==> config.mk <==
export PLATFORM = asap7
export DESIGN_NAME = sync_fifo_param
export DESIGN_NICKNAME = d
export VERILOG_FILES = /design/src/rtl/fifo_pkg.sv /design/src/rtl/fifo_mem.sv /design/src/rtl/sync_fifo_param.sv
export SDC_FILE = /design/constraint.sdc
export NUM_CORES = 1
export LEC_CHECK = 0
export BUFFER_PORTS_ARGS = -buffer_cell BUFx2_ASAP7_75t_R
export CAP_MARGIN = 40
export CORE_MARGIN = 1
export CORE_UTILIZATION = 30
export CORNER = BC
export DETAILED_ROUTE_END_ITERATION = 10
export PLACE_DENSITY = 0.5
export REMOVE_ABC_BUFFERS = 1
export SLEW_MARGIN = 20
export SYNTH_ARGS = -nofsm -noshare
export SYNTH_HDL_FRONTEND = slang
export SYNTH_SLANG_ARGS = --single-unit
==> constraint.sdc <==
# times in ps, capacitances in fF
create_clock -name clk -period 510 [get_ports clk]
set_input_delay 0 -clock clk [delete_from_list [all_inputs] [get_ports clk]]
set_output_delay 0 -clock clk [all_outputs]
set_load 1 [all_outputs]
==> src/rtl/fifo_pkg.sv <==
`default_nettype none
// ============================================================================
//  fifo_pkg
//  Shared constants and width helpers for the single-clock FIFO.
//  Revision: 1.0
// ============================================================================
package fifo_pkg;

    localparam int MODE_STD  = 0;
    localparam int MODE_FWFT = 1;

    // Pointer/count width: one extra bit so full and empty remain distinguishable.
    function automatic int ptr_w(input int depth);
        return $clog2(depth) + 1;
    endfunction

endpackage
`default_nettype wire

==> src/rtl/fifo_mem.sv <==
`default_nettype none
// ============================================================================
//  fifo_mem
//  Simple dual-port RAM, DEPTH x DATA_W: synchronous write, asynchronous read.
//  Revision: 1.0
// ============================================================================
module fifo_mem #(
    parameter int DATA_W = 8,
    parameter int DEPTH  = 16,
    parameter int AW     = $clog2(DEPTH)
) (
    input  logic              clk,
    input  logic              we_i,
    input  logic [AW-1:0]     waddr_i,
    input  logic [DATA_W-1:0] wdata_i,
    input  logic [AW-1:0]     raddr_i,
    output logic [DATA_W-1:0] rdata_o
);

    logic [DATA_W-1:0] mem_q [DEPTH];

    always_ff @(posedge clk) begin
        if (we_i) begin
            mem_q[waddr_i] <= wdata_i;
        end
    end

    assign rdata_o = mem_q[raddr_i];

endmodule
`default_nettype wire

==> src/rtl/sync_fifo_param.sv <==
`default_nettype none
// ============================================================================
//  sync_fifo_param
//  Single-clock FIFO with occupancy count, thresholds, sticky error flags and
//  selectable standard (registered) or first-word-fall-through read.
//  Revision: 1.0
// ============================================================================
module sync_fifo_param
    import fifo_pkg::*;
#(
    parameter int DATA_W    = 8,
    parameter int DEPTH     = 16,
    parameter int AF_THRESH = DEPTH - 2,
    parameter int AE_THRESH = 2,
    parameter int FWFT      = MODE_STD
) (
    input  logic                   clk,
    input  logic                   rst,
    input  logic                   wreq,
    input  logic [DATA_W-1:0]      wdata,
    output logic                   wfull,
    output logic                   walmost_full,
    input  logic                   rreq,
    output logic [DATA_W-1:0]      rdata,
    output logic                   rvalid,
    output logic                   rempty,
    output logic                   ralmost_empty,
    output logic [$clog2(DEPTH):0] count,
    output logic                   overflow,
    output logic                   underflow
);

    localparam int PW = ptr_w(DEPTH);
    localparam int AW = PW - 1;

    localparam logic [AW:0] c_depth = PW'(DEPTH);
    localparam logic [AW:0] c_af    = PW'(AF_THRESH);
    localparam logic [AW:0] c_ae    = PW'(AE_THRESH);
    localparam logic [AW:0] c_one   = {{AW{1'b0}}, 1'b1};

    logic [AW:0]       wptr_q, rptr_q, count_q, count_d;
    logic              overflow_q, underflow_q;
    logic              wr_acc, rd_acc;
    logic [DATA_W-1:0] mem_rdata;

    // Flags come only from the registered count, so same-cycle traffic never
    // frees a slot for a write when full or feeds a read when empty.
    assign wfull         = (count_q == c_depth);
    assign walmost_full  = (count_q >= c_af);
    assign rempty        = (count_q == '0);
    assign ralmost_empty = (count_q <= c_ae);
    assign count         = count_q;
    assign overflow      = overflow_q;
    assign underflow     = underflow_q;

    assign wr_acc = wreq & ~wfull;
    assign rd_acc = rreq & ~rempty;

    always_comb begin
        count_d = count_q;
        case ({wr_acc, rd_acc})
            2'b10:   count_d = count_q + c_one;
            2'b01:   count_d = count_q - c_one;
            default: count_d = count_q;
        endcase
    end

    always_ff @(posedge clk) begin
        if (rst) begin
            wptr_q      <= '0;
            rptr_q      <= '0;
            count_q     <= '0;
            overflow_q  <= 1'b0;
            underflow_q <= 1'b0;
        end else begin
            if (wr_acc) wptr_q <= wptr_q + c_one;
            if (rd_acc) rptr_q <= rptr_q + c_one;
            count_q     <= count_d;
            overflow_q  <= overflow_q  | (wreq & wfull);
            underflow_q <= underflow_q | (rreq & rempty);
        end
    end

    fifo_mem #(
        .DATA_W (DATA_W),
        .DEPTH  (DEPTH),
        .AW     (AW)
    ) u_mem (
        .clk     (clk),
        .we_i    (wr_acc),
        .waddr_i (wptr_q[AW-1:0]),
        .wdata_i (wdata),
        .raddr_i (rptr_q[AW-1:0]),
        .rdata_o (mem_rdata)
    );

    generate
        if (FWFT == MODE_FWFT) begin : g_fwft
            // Head word is shown directly; forced to zero while empty so the
            // output stays stable instead of exposing stale RAM contents.
            assign rdata  = rempty ? '0 : mem_rdata;
            assign rvalid = ~rempty;
        end else begin : g_std
            logic [DATA_W-1:0] rdata_q;
            logic              rvalid_q;

            always_ff @(posedge clk) begin
                if (rst) begin
                    rdata_q  <= '0;
                    rvalid_q <= 1'b0;
                end else begin
                    rvalid_q <= rd_acc;
                    if (rd_acc) rdata_q <= mem_rdata;
                end
            end

            assign rdata  = rdata_q;
            assign rvalid = rvalid_q;
        end
    endgenerate

    // Occupancy must always equal the modular pointer distance.
    a_count_ptr: assert property (@(posedge clk) disable iff (rst)
        count_q == (wptr_q - rptr_q));

endmodule
`default_nettype wire

==> results of run 1 <==
[flip-flops by register name, summed over array words and instances (netlist names)]
register     count
count            5
overflow         1
rdata            8
rptr_q           4
rvalid           1
u_mem.mem_q    128
underflow        1
wptr_q           4
[layout by cell type (no fill, tap or decap), types with 7 or more instances in the layout]
master                count
AND3x1_ASAP7_75t_R       12
OA21x2_ASAP7_75t_R       29
AO21x1_ASAP7_75t_R      107
OR3x1_ASAP7_75t_R        21
DFFHQNx1_ASAP7_75t_R    151
AOI221x1_ASAP7_75t_R     12
NAND2x1_ASAP7_75t_R      76
BUFx2_ASAP7_75t_R        77
INVx1_ASAP7_75t_R        72
NOR2x1_ASAP7_75t_R       99
AND4x1_ASAP7_75t_R        9
OA211x2_ASAP7_75t_R      49
AND2x2_ASAP7_75t_R       41
AO21x2_ASAP7_75t_R       22
OAI21x1_ASAP7_75t_R       7
BUFx10_ASAP7_75t_R       16
[final cells by class]
type | count | area share, %
clock buffer | 28 | 5.066
clock inverter | 4 | 0.3564
inverter | 73 | 2.800
multi-input combinational | 515 | 44.32
sequential | 152 | 38.70
tap | 138 | 3.513
timing repair buffer | 79 | 5.244
[worst min path at each step]
stage	from	to	slack, ps	depth (start not counted)
6_report	wreq	count[4]	3	6
2_1_floorplan	wdata[0]	u_mem.mem_q[5][0]	1	2
3_3_place_gp	rst	wptr_q[0]	17	3
4_1_cts	wreq	count[4]	0.8	6
5_1_grt	wreq	count[4]	2	6
3_5_place_dp	rst	wptr_q[0]	17	3
[cell usage after synthesis, drive strengths merged]
library cell  instances
AND4                 10
INV                  73
AND3                 12
NOR2                 99
OAI21                 7
BUF                  75
AOI221               12
OA21                 29
OA211                49
OR5                   6
AND2                 41
XNOR2                 5
OR2                   1
AOI211                1
DFFHQN              152
AND5                  2
OR3                  21
AO21                129
FA                    2
AOI21                 1
AO221                 6
NAND2                77
OR4                   5
[cell families (layout without fill, tap and decap cells)]
logic type | count (synthesis) | count (layout) | synth area share [%]
AND/OR/NAND/NOR | 274 | 274 | 23.51
XOR/XNOR | 5 | 5 | 0.7588
flip-flops | 152 | 152 | 41.94
buffers and inverters | 148 | 184 | 10.02
adder cells (fa/ha/maj) | 2 | 2 | 0.3863
AO/OA/AOI/OAI | 234 | 234 | 23.39
[routing by layer]
metal	share of wire, %	wire length, µm
M6	0	0
M7	0	0
M3	47	1037
M5	1.2	26
M2	47	1031
M4	5.0	110
[power by group through the flow]
stage | combinational, mW | clock, mW | sequential (mW)
6_report | 0.566 | 0.511 | 0.712
3_3_place_gp | 0.543 | 0 | 0.735
3_5_place_dp | 0.552 | 0 | 0.728
4_1_cts | 0.568 | 0.515 | 0.714
2_1_floorplan | 0.447 | 0 | 0.743
5_1_grt | 0.595 | 0.529 | 0.719
[per-stage QoR]
stage	utilization (%)	setup slack, ps	std cells	area [µm²]
global route	32.82	178.0	989	114.6
detailed placement	30.10	196.5	912	105.1
CTS	32.82	198.0	989	114.6
finish	32.82	192.4	989	114.6
floorplan	-	28.32	740	98.30
global placement	29.99	202.3	910	104.7
[worst register-to-register path, stage delays in order, from the launching register on]
cell                  delay (ps)
DFFHQNx2_ASAP7_75t_R          91
INVx1_ASAP7_75t_R             97
OA211x2_ASAP7_75t_R           68
OR4x1_ASAP7_75t_R             27
AND4x1_ASAP7_75t_R            14
OA21x2_ASAP7_75t_R            16
==> reports/metrics.cfg, run 1 <==
[outcome]
run_status=complete, no violations

[clocking]
htreeDepth=4
number_of_gates_given_a_new_drive_strength_after_cts=0
post_cts_hold_buffer_count=45
clock-root-buffer=BUFx4_ASAP7_75t_R
clkTransAtPathRegs_ps=12
number_of_clock_buffers_inserted_by_tritoncts=17
tritoncts=done
clk_latency_ps=64
post_cts.repair.setup_buffers=0
tritoncts_num_sinks=152
cts_buffer_depth=2

[logic_synthesis]
synth.distinct_cells=31
synth-seq-area-share_pct=41.94
synth-seq-cells=152
number_of_instances_in_the_synthesized_netlist=815
netlist.top_cell.by_area=DFFHQNx1_ASAP7_75t_R
ys_warn_count=1
yosysTopAreaCellShare_pct=41.94
synth_area_leaders=DFFHQNx1_ASAP7_75t_R 42%, AO21x1_ASAP7_75t_R 8.9%, NOR2x1_ASAP7_75t_R 8.2%, NAND2x1_ASAP7_75t_R 6.3%, OA211x2_ASAP7_75t_R 5.4%
postSynthAreaPerCell_um2=0.1297
netlist_area_um2=105.7

[power]
cellLeakagePower_nw=72.18
p_total_mw=1.789
clockPowerShare_pct=28.5
power.density_cell_area_nw_per_um2=15610
power_report.internal_total_mw=1.255
switching_share_pct=29.85
vdd_ir_drop_max_v=0.004401
p_switching_mw=0.5338
power.share.combinational_pct=31.6
power_frac_seq_pct=39.8

[critical_path]
crit_fanout=41
regToRegEndpoint=rdata[7]
critPathBufInv=1
timing.critical_path.from=rptr_q[0]
worst-r2r-setup-slack_ps=192
r2r_start=rptr_q[0]
crit_cells=5
slowest_delay_ps=91
cp-end-kind=flip-flop
crit_path_top_delay_cell=DFFHQNx2_ASAP7_75t_R
timing.critical_path.from_type=flip-flop
critPathKind=flip-flop to flip-flop
cp_top_family=flip-flops
cp_data_required_time_ps=567
critPathCapture=rdata[7]
critical_path.cell_chain=INVx1, OA211x2, OR4x1, AND4x1, OA21x2
path_depth_of_the_worst_reg2reg_path=5
arrival_ps=374

[timing]
achievable-frequency_mhz=3149
final.setup_skew_ps=4.176
worst_pin_slew_ps=157.7
grt_setup_unrepaired=no
finalWorstPathRequiredPeriod_ps=317.6
summed_negative_setup_slack_over_all_endpoints_ps=0
setup-violations-final=0
timing.slew.headroom_pct=50.71
hold_viol_final=0
maxSlewViolCount=0
period_share_pct=62.27
timing.hold.ws_ps=2.933

[floorplanning]
floorplan.rows=69
io-pin-count=32
starting_density_of_the_core_pct=30.27
area_inside_the_core_boundary_um2=349.1
die-area_um2=431.3
die_w_um=20.77
vertical_extent_of_the_die_um=20.77

[final_layout]
fin_nets=852
number_of_diodes_added_for_antenna_fixing=0
final-seq-area_um2=44.34
fillerInstances=1643
flow.area_growth_from_synthesis_pct=8.402
drive_gt1_share_pct=31.02
multiInputGateArea_um2=50.77

[routing]
routedWlPerCell_um=2.231
drt_first_pass_iters=4
route.antenna.remaining_nets=0
vias_after_detailed_routing=6799
number_of_vias_per_cell=6.875
drt-total-wl_mm=2.206
drt_first_iter_violations=192
number_of_remaining_drc_errors=0

[global_routing]
grtUsageTotal_pct=6.266
m2_resource_use_gr_pct=15.40
grt_overflow_total=0
grt_pass1_wl_mm=3.368
top_usage_layer=M2
global_route.usage.m3_pct=12.35
global_route.usage.m4_pct=1.461
grt_max_degree=56
vias_in_the_first_global_route=6161

[placement]
finalWeightedCongestion=0.5349
placement.io_buffers=31
dp_hpwl_mm=1.423

[hold_path]
worst_hold_class=input port to flip-flop

[flow_run]
max-cap-violations=0

(Power assumes the default switching activity.)
==> run 2, diff against run 1 <==
--- a/config.mk
+++ b/config.mk
@@ -11,7 +11,7 @@
 export CORE_UTILIZATION = 30
 export CORNER = BC
 export DETAILED_ROUTE_END_ITERATION = 10
-export PLACE_DENSITY = 0.5
+export PLACE_DENSITY = 0.51
 export REMOVE_ABC_BUFFERS = 1
 export SLEW_MARGIN = 20
 export SYNTH_ARGS = -nofsm -noshare
==> constraint.sdc (replaced) <==
# times in ps, capacitances in fF
create_clock -name clk -period 260 [get_ports clk]
set_input_delay 0 -clock clk [delete_from_list [all_inputs] [get_ports clk]]
set_output_delay 0 -clock clk [all_outputs]
set_load 1 [all_outputs]
==> run 2 against run 1 <==
Compared with the run above: first-iteration DRC count is 22% lower; worst setup slack got worse by 180 ps; utilization up 0.46 points; register-to-register slack got worse by 180 ps; non-clock buffer count is 29 higher; critical path type unchanged.
==> reports/metrics.cfg, run 2 (synthesis results as in run 1) <==
[outcome]
run_status=complete, no violations

[critical_path]
critPathBufInv=2  ; +1
crit_path_top_delay_cell=DFFHQNx1_ASAP7_75t_R
crit_fanout=5  ; -88%
timing.critical_path.from_type=flip-flop
cp-end-kind=flip-flop
worst-r2r-setup-slack_ps=13  ; -179 ps
regToRegEndpoint=count[3]
critical_path.cell_chain=AND4x2, AO21x2, AND2x2, FAx1, INVx1, FAx1, INVx1, OR3x1, AND4x1, AO21x1
cp_top_family=simple AND/OR/NAND/NOR gates
r2r_start=count[2]
cp_data_required_time_ps=314  ; -253 ps
path_depth_of_the_worst_reg2reg_path=10  ; +5
slowest_delay_ps=48  ; -43 ps
timing.critical_path.from=count[2]
arrival_ps=300  ; -74 ps
critPathKind=flip-flop to flip-flop

[clocking]
number_of_clock_buffers_inserted_by_tritoncts=17  ; unchanged
clk_latency_ps=64  ; about the same
post_cts.repair.setup_buffers=0  ; unchanged
cts_buffer_depth=2  ; unchanged
tritoncts_num_sinks=152  ; unchanged
tritoncts=done
clkTransAtPathRegs_ps=12  ; about the same
htreeDepth=4  ; unchanged
clock-root-buffer=BUFx4_ASAP7_75t_R

[routing]
number_of_vias_per_cell=6.809  ; -0.95%
drt_first_pass_iters=3  ; -1
route.antenna.remaining_nets=0  ; unchanged
drt-total-wl_mm=2.207  ; about the same
number_of_remaining_drc_errors=0  ; unchanged
vias_after_detailed_routing=6925  ; +1.9%
drt_first_iter_violations=150  ; -22%
routedWlPerCell_um=2.170  ; -2.7%

[power]
cellLeakagePower_nw=74.03  ; +2.6%
power.density_cell_area_nw_per_um2=29160  ; +87%
p_total_mw=3.387  ; +89%
vdd_ir_drop_max_v=0.008680  ; +97%

[final_layout]
regMostFlops=u_mem.mem_q
drive_gt1_share_pct=33.33  ; +2.3 points
largest_register_ff_count=128  ; unchanged
mostFrequentLayoutCells=150 x DFFHQNx1_ASAP7_75t_R, 107 x AO21x1_ASAP7_75t_R, 99 x NOR2x1_ASAP7_75t_R
flow.area_growth_from_synthesis_pct=9.933
utilization_pct=33.28  ; +0.46 points
number_of_diodes_added_for_antenna_fixing=0  ; unchanged
fin_nets=881  ; +3.4%
layout.cells.most_common=DFFHQNx1_ASAP7_75t_R

[floorplanning]
io-pin-count=32  ; unchanged
vertical_extent_of_the_die_um=20.77  ; unchanged
starting_density_of_the_core_pct=30.27  ; unchanged
die-area_um2=431.3  ; unchanged
floorplan.rows=69  ; unchanged
area_inside_the_core_boundary_um2=349.1  ; unchanged
die_w_um=20.77  ; unchanged

[timing]
finalWorstPathRequiredPeriod_ps=246.6  ; -70.98 ps
period_share_pct=94.84  ; +33 points
hold_viol_final=0  ; unchanged
setup-violations-final=0  ; unchanged
maxSlewViolCount=0  ; unchanged
final.setup_skew_ps=4.253  ; +0.07712 ps
grt_setup_unrepaired=no
worst_pin_slew_ps=122.2  ; -35.52 ps
summed_negative_setup_slack_over_all_endpoints_ps=0  ; unchanged
timing.slew.headroom_pct=61.81  ; +11 points
achievable-frequency_mhz=4056  ; +29%

[hold_path]
hold_path_end=count[4]
hp-start=wreq
hold_depth=6  ; unchanged
worst_hold_class=input port to flip-flop

[global_routing]
grt_overflow_total=0  ; unchanged
vias_in_the_first_global_route=6316  ; +2.5%
grt_max_degree=52  ; -7.1%
grtUsageTotal_pct=6.305  ; +0.039 points
grt_pass1_wl_mm=3.389  ; +0.62%

[placement]
placement.io_buffers=31  ; unchanged
dp_hpwl_mm=1.422  ; about the same
finalWeightedCongestion=0.5664  ; +5.9%

[flow_run]
max-cap-violations=0  ; unchanged

-- run 2: cell count changes in the layout (fill, tap and decap cells not counted), sizes merged --
cell / before / now
CKINVDC: 0 / 1
INV: 77 / 83
BUF: 107 / 128
-- run 2: cell type report --
| type | count | area (µm²) |
|---|---|---|
| Fill cell | 1635 | 232.9 |
| Multi-Input combinational cell | 515 | 50.77 |
| Sequential cell | 152 | 44.35 |
| Timing Repair Buffer | 108 | 8.515 |
| Clock buffer | 20 | 4.039 |
| Tap cell | 138 | 4.024 |
| Inverter | 73 | 3.208 |
| Clock inverter | 11 | 1.268 |
-- run 2: per-layer routing --
metal / routed length [µm] / vias up / GRT usage, %
M2: 1031 / 3844 / 15.68
M1: - / 2814 / -
M5: 22 / 0 / 1.100
M3: 1031 / 243 / 12.32
M4: 122 / 24 / 1.543
M6: 0 / 0 / 0
M7: 0 / - / 0
-- run 2: timing repair --
item,CTS,global route
setup endpoints to repair,0,1
hold endpoints to repair,144,0
hold buffers,45,0
gates resized for setup,0,1
-- run 2: metrics by stage --
step	std cells	hold WS, ps	cell area (µm²)	setup WS [ps]
after global placement	941	17.63	107.6	10.11
after global routing	1017	2.304	116.2	4.725
after detailed placement	941	17.58	107.6	7.463
after CTS	1017	0.7461	116.2	11.62
final	1017	3.858	116.2	13.42
after floorplan	740	1.306	98.30	-221.7
-- run 2: tightest hold or removal path, stage by stage --
cell and delay, ps:
BUFx2_ASAP7_75t_R 10, BUFx2_ASAP7_75t_R 13, INVx1_ASAP7_75t_R 12, OR5x1_ASAP7_75t_R 21, NAND2x1_ASAP7_75t_R 6, AO21x1_ASAP7_75t_R 14
-- run 2: how the worst max path moves through the flow --
stage / to / cells after the start / slack [ps]
after floorplan: rdata[7] / 5 / -222
after global placement: count[3] / 10 / 10
after detailed placement: count[3] / 10 / 7
after CTS: count[3] / 10 / 12
after global routing: count[3] / 10 / 5
final: count[3] / 10 / 13
-- run 2: report_power, final --
part	internal, mW	total, mW	switching [mW]	leakage, nW
logic	0.641	1.19	0.546	48.0
registers	1.21	1.35	0.138	21.4
clock network	0.463	0.849	0.386	4.67
total	2.32	3.39	1.07	74.0
==> run 3, diff against run 2 <==
--- a/config.mk
+++ b/config.mk
@@ -10,8 +10,8 @@
 export CORE_MARGIN = 1
 export CORE_UTILIZATION = 30
 export CORNER = BC
+export CTS_CLUSTER_DIAMETER = 25
 export DETAILED_ROUTE_END_ITERATION = 10
-export PLACE_DENSITY = 0.51
 export REMOVE_ABC_BUFFERS = 1
 export SLEW_MARGIN = 20
 export SYNTH_ARGS = -nofsm -noshare
==> run 3 against run 2 <==
Compared with the run above: utilization grew 0.27 points; largest cell class unchanged; clock-buffer cell count grew 7; hold slack lost 1.5 ps; global-route usage shrank 0.36 points; sequential power is essentially flat; sequential cell count is the same.
==> reports/metrics.cfg, run 3 (synthesis results as in run 1) <==
[final_layout]
layoutNonFillerInstCount=1014  ; -0.29%
final_cell_area_um2=117.1  ; +0.82%
fin_nets=877  ; -0.45%
number_of_diodes_added_for_antenna_fixing=0  ; unchanged
largest_register_ff_count=128  ; unchanged
mostFrequentLayoutCells=151 x DFFHQNx1_ASAP7_75t_R, 107 x AO21x1_ASAP7_75t_R, 99 x NOR2x1_ASAP7_75t_R
layout.cells.most_common=DFFHQNx1_ASAP7_75t_R
regMostFlops=u_mem.mem_q
drive_gt1_share_pct=32.99  ; -0.34 points
flow.area_growth_from_synthesis_pct=10.83
utilization_pct=33.55  ; +0.27 points

[clocking]
clkTransAtPathRegs_ps=11  ; about the same
clock-root-buffer=BUFx4_ASAP7_75t_R
number_of_gates_given_a_new_drive_strength_after_cts=0  ; unchanged
clk_latency_ps=62  ; -2 ps
tritoncts_num_sinks=152  ; unchanged
htreeDepth=4  ; unchanged
number_of_clock_buffers_inserted_by_tritoncts=17  ; unchanged
post_cts.repair.setup_buffers=0  ; unchanged
cts_buffer_depth=2  ; unchanged
tritoncts=done

[critical_path]
regToRegEndpoint=count[3]
critPathBufInv=2  ; unchanged
crit_path_top_delay_cell=DFFHQNx1_ASAP7_75t_R
critical_path.cell_chain=AND4x2, AO21x2, AND2x2, FAx1, INVx1, FAx1, INVx1, OR3x1, AND4x1, AO21x1
timing.critical_path.from_type=flip-flop
crit_fanout=6  ; +1
r2r_start=count[1]
crit_cells=10  ; unchanged
cp-end-kind=flip-flop
critPathKind=flip-flop to flip-flop
path_depth_of_the_worst_reg2reg_path=10  ; unchanged
arrival_ps=301  ; about the same
cp_data_required_time_ps=315  ; +2 ps
worst-r2r-setup-slack_ps=14  ; about the same
slowest_delay_ps=52  ; +4 ps
cp_top_family=simple AND/OR/NAND/NOR gates

[global_routing]
grt_overflow_total=0  ; unchanged
grtUsageTotal_pct=5.944  ; -0.36 points
grt_max_degree=49  ; -5.8%
vias_in_the_first_global_route=6166  ; -2.4%
grt_pass1_wl_mm=3.253  ; -4.0%

[hold_path]
worst_hold_class=input port to flip-flop
hold_path_end=overflow
hold_depth=6  ; unchanged
hp-start=wreq

[power]
clockPowerShare_pct=29.1  ; +4.1 points
power.share.combinational_pct=32.9  ; -2.1 points
vdd_ir_drop_max_v=0.008352  ; -3.8%
cellLeakagePower_nw=75.49  ; +2.0%
switching_share_pct=29.23  ; -2.4 points
p_switching_mw=1.041  ; -2.7%
power_frac_seq_pct=38.0  ; -1.9 points
power_report.internal_total_mw=2.521  ; +8.8%
power.density_cell_area_nw_per_um2=30410  ; +4.3%

[flow_run]
max-cap-violations=0  ; unchanged

[timing]
final.setup_skew_ps=3.489  ; -0.7643 ps
period_share_pct=94.53  ; -0.31 points
setup-violations-final=0  ; unchanged
hold_viol_final=0  ; unchanged
summed_negative_setup_slack_over_all_endpoints_ps=0  ; unchanged
finalWorstPathRequiredPeriod_ps=245.8  ; -0.7959 ps
achievable-frequency_mhz=4069  ; +0.32%
grt_setup_unrepaired=no
timing.hold.ws_ps=2.362  ; -1.496 ps
timing.slew.headroom_pct=63.13  ; +1.3 points
maxSlewViolCount=0  ; unchanged
worst_pin_slew_ps=118.0  ; -4.207 ps

[routing]
drt_first_pass_iters=4  ; +1
m3RoutedLength_um=906  ; -12%
drt_first_iter_violations=228  ; +52%
route.m4.wl_um=139  ; +14%
number_of_vias_per_cell=6.812  ; about the same
number_of_remaining_drc_errors=0  ; unchanged
drt-total-wl_mm=2.088  ; -5.4%
detail_route.wirelength.m2_mm=1.018  ; -1.3%
route.antenna.remaining_nets=0  ; unchanged
routedWlPerCell_um=2.059  ; -5.1%
vias_after_detailed_routing=6907  ; -0.26%

[floorplanning]
starting_density_of_the_core_pct=30.27  ; unchanged
die_w_um=20.77  ; unchanged
die-area_um2=431.3  ; unchanged
vertical_extent_of_the_die_um=20.77  ; unchanged
area_inside_the_core_boundary_um2=349.1  ; unchanged
io-pin-count=32  ; unchanged
floorplan.rows=69  ; unchanged

[placement]
placed_cells=939  ; -0.21%
placement.io_buffers=31  ; unchanged
finalWeightedCongestion=0.5455  ; -3.7%
dpl_cell_area_um2=107.5  ; about the same
dp_hpwl_mm=1.351  ; -5.0%

[outcome]
run_status=complete, no violations

run 3: changes by cell type in the layout (fill, tap and decap cells not counted), sizes merged:
cell,delta
BUF,+3
CKINVDC,-1
INV,-5
run 3: what timing repair did:
action	4_1_cts	5_1_grt
hold buffers	43	0
setup endpoints to repair	0	0
endpoints found under the hold margin	138	0
run 3: worst max-delay path by stage:
stage / endpoint / startpoint
final: count[3] / count[1]
after detailed placement: count[3] / count[1]
after global routing: count[3] / count[1]
after floorplan: rdata[7] / rptr_q[0]
after CTS: count[3] / count[1]
after global placement: count[3] / count[1]
run 3: power groups by stage:
| stage | logic [mW] | registers [mW] | clock network (mW) |
|---|---|---|---|
| global route | 1.23 | 1.37 | 1.07 |
| finish | 1.17 | 1.35 | 1.04 |
| global placement | 1.14 | 1.38 | 0 |
| CTS | 1.18 | 1.35 | 1.04 |
| detailed placement | 1.14 | 1.38 | 0 |
| floorplan | 0.876 | 1.46 | 0 |
run 3: per-layer routing:
metal	vias up	GRT usage [%]	part of all wire, %
M5	0	0.9498	1.1
M7	-	0	0
M4	26	1.579	6.7
M6	0	0	0
M1	2807	-	-
M3	263	10.64	43
M2	3811	15.88	49
run 3: layout make-up:
cell class / instances / area (µm²)
Timing Repair Buffer: 104 / 8.311
Inverter: 73 / 3.208
Sequential cell: 152 / 44.34
Tap cell: 138 / 4.024
Clock inverter: 5 / 0.3937
Multi-Input combinational cell: 515 / 50.77
Fill cell: 1620 / 232.0
Clock buffer: 27 / 6.080
run 3: tightest hold or removal path, stage by stage:
cell                delay [ps]
BUFx2_ASAP7_75t_R           10
BUFx2_ASAP7_75t_R           13
BUFx2_ASAP7_75t_R           13
AO21x1_ASAP7_75t_R          14
BUFx2_ASAP7_75t_R           12
AND2x2_ASAP7_75t_R          12
run 3: through the flow:
step	worst slack (ps)	power, mW
after floorplan	-221.7	2.334
after global placement	13.45	2.522
after detailed placement	10.57	2.526
after CTS	15.51	3.572
after global routing	6.787	3.673
final	14.22	3.562
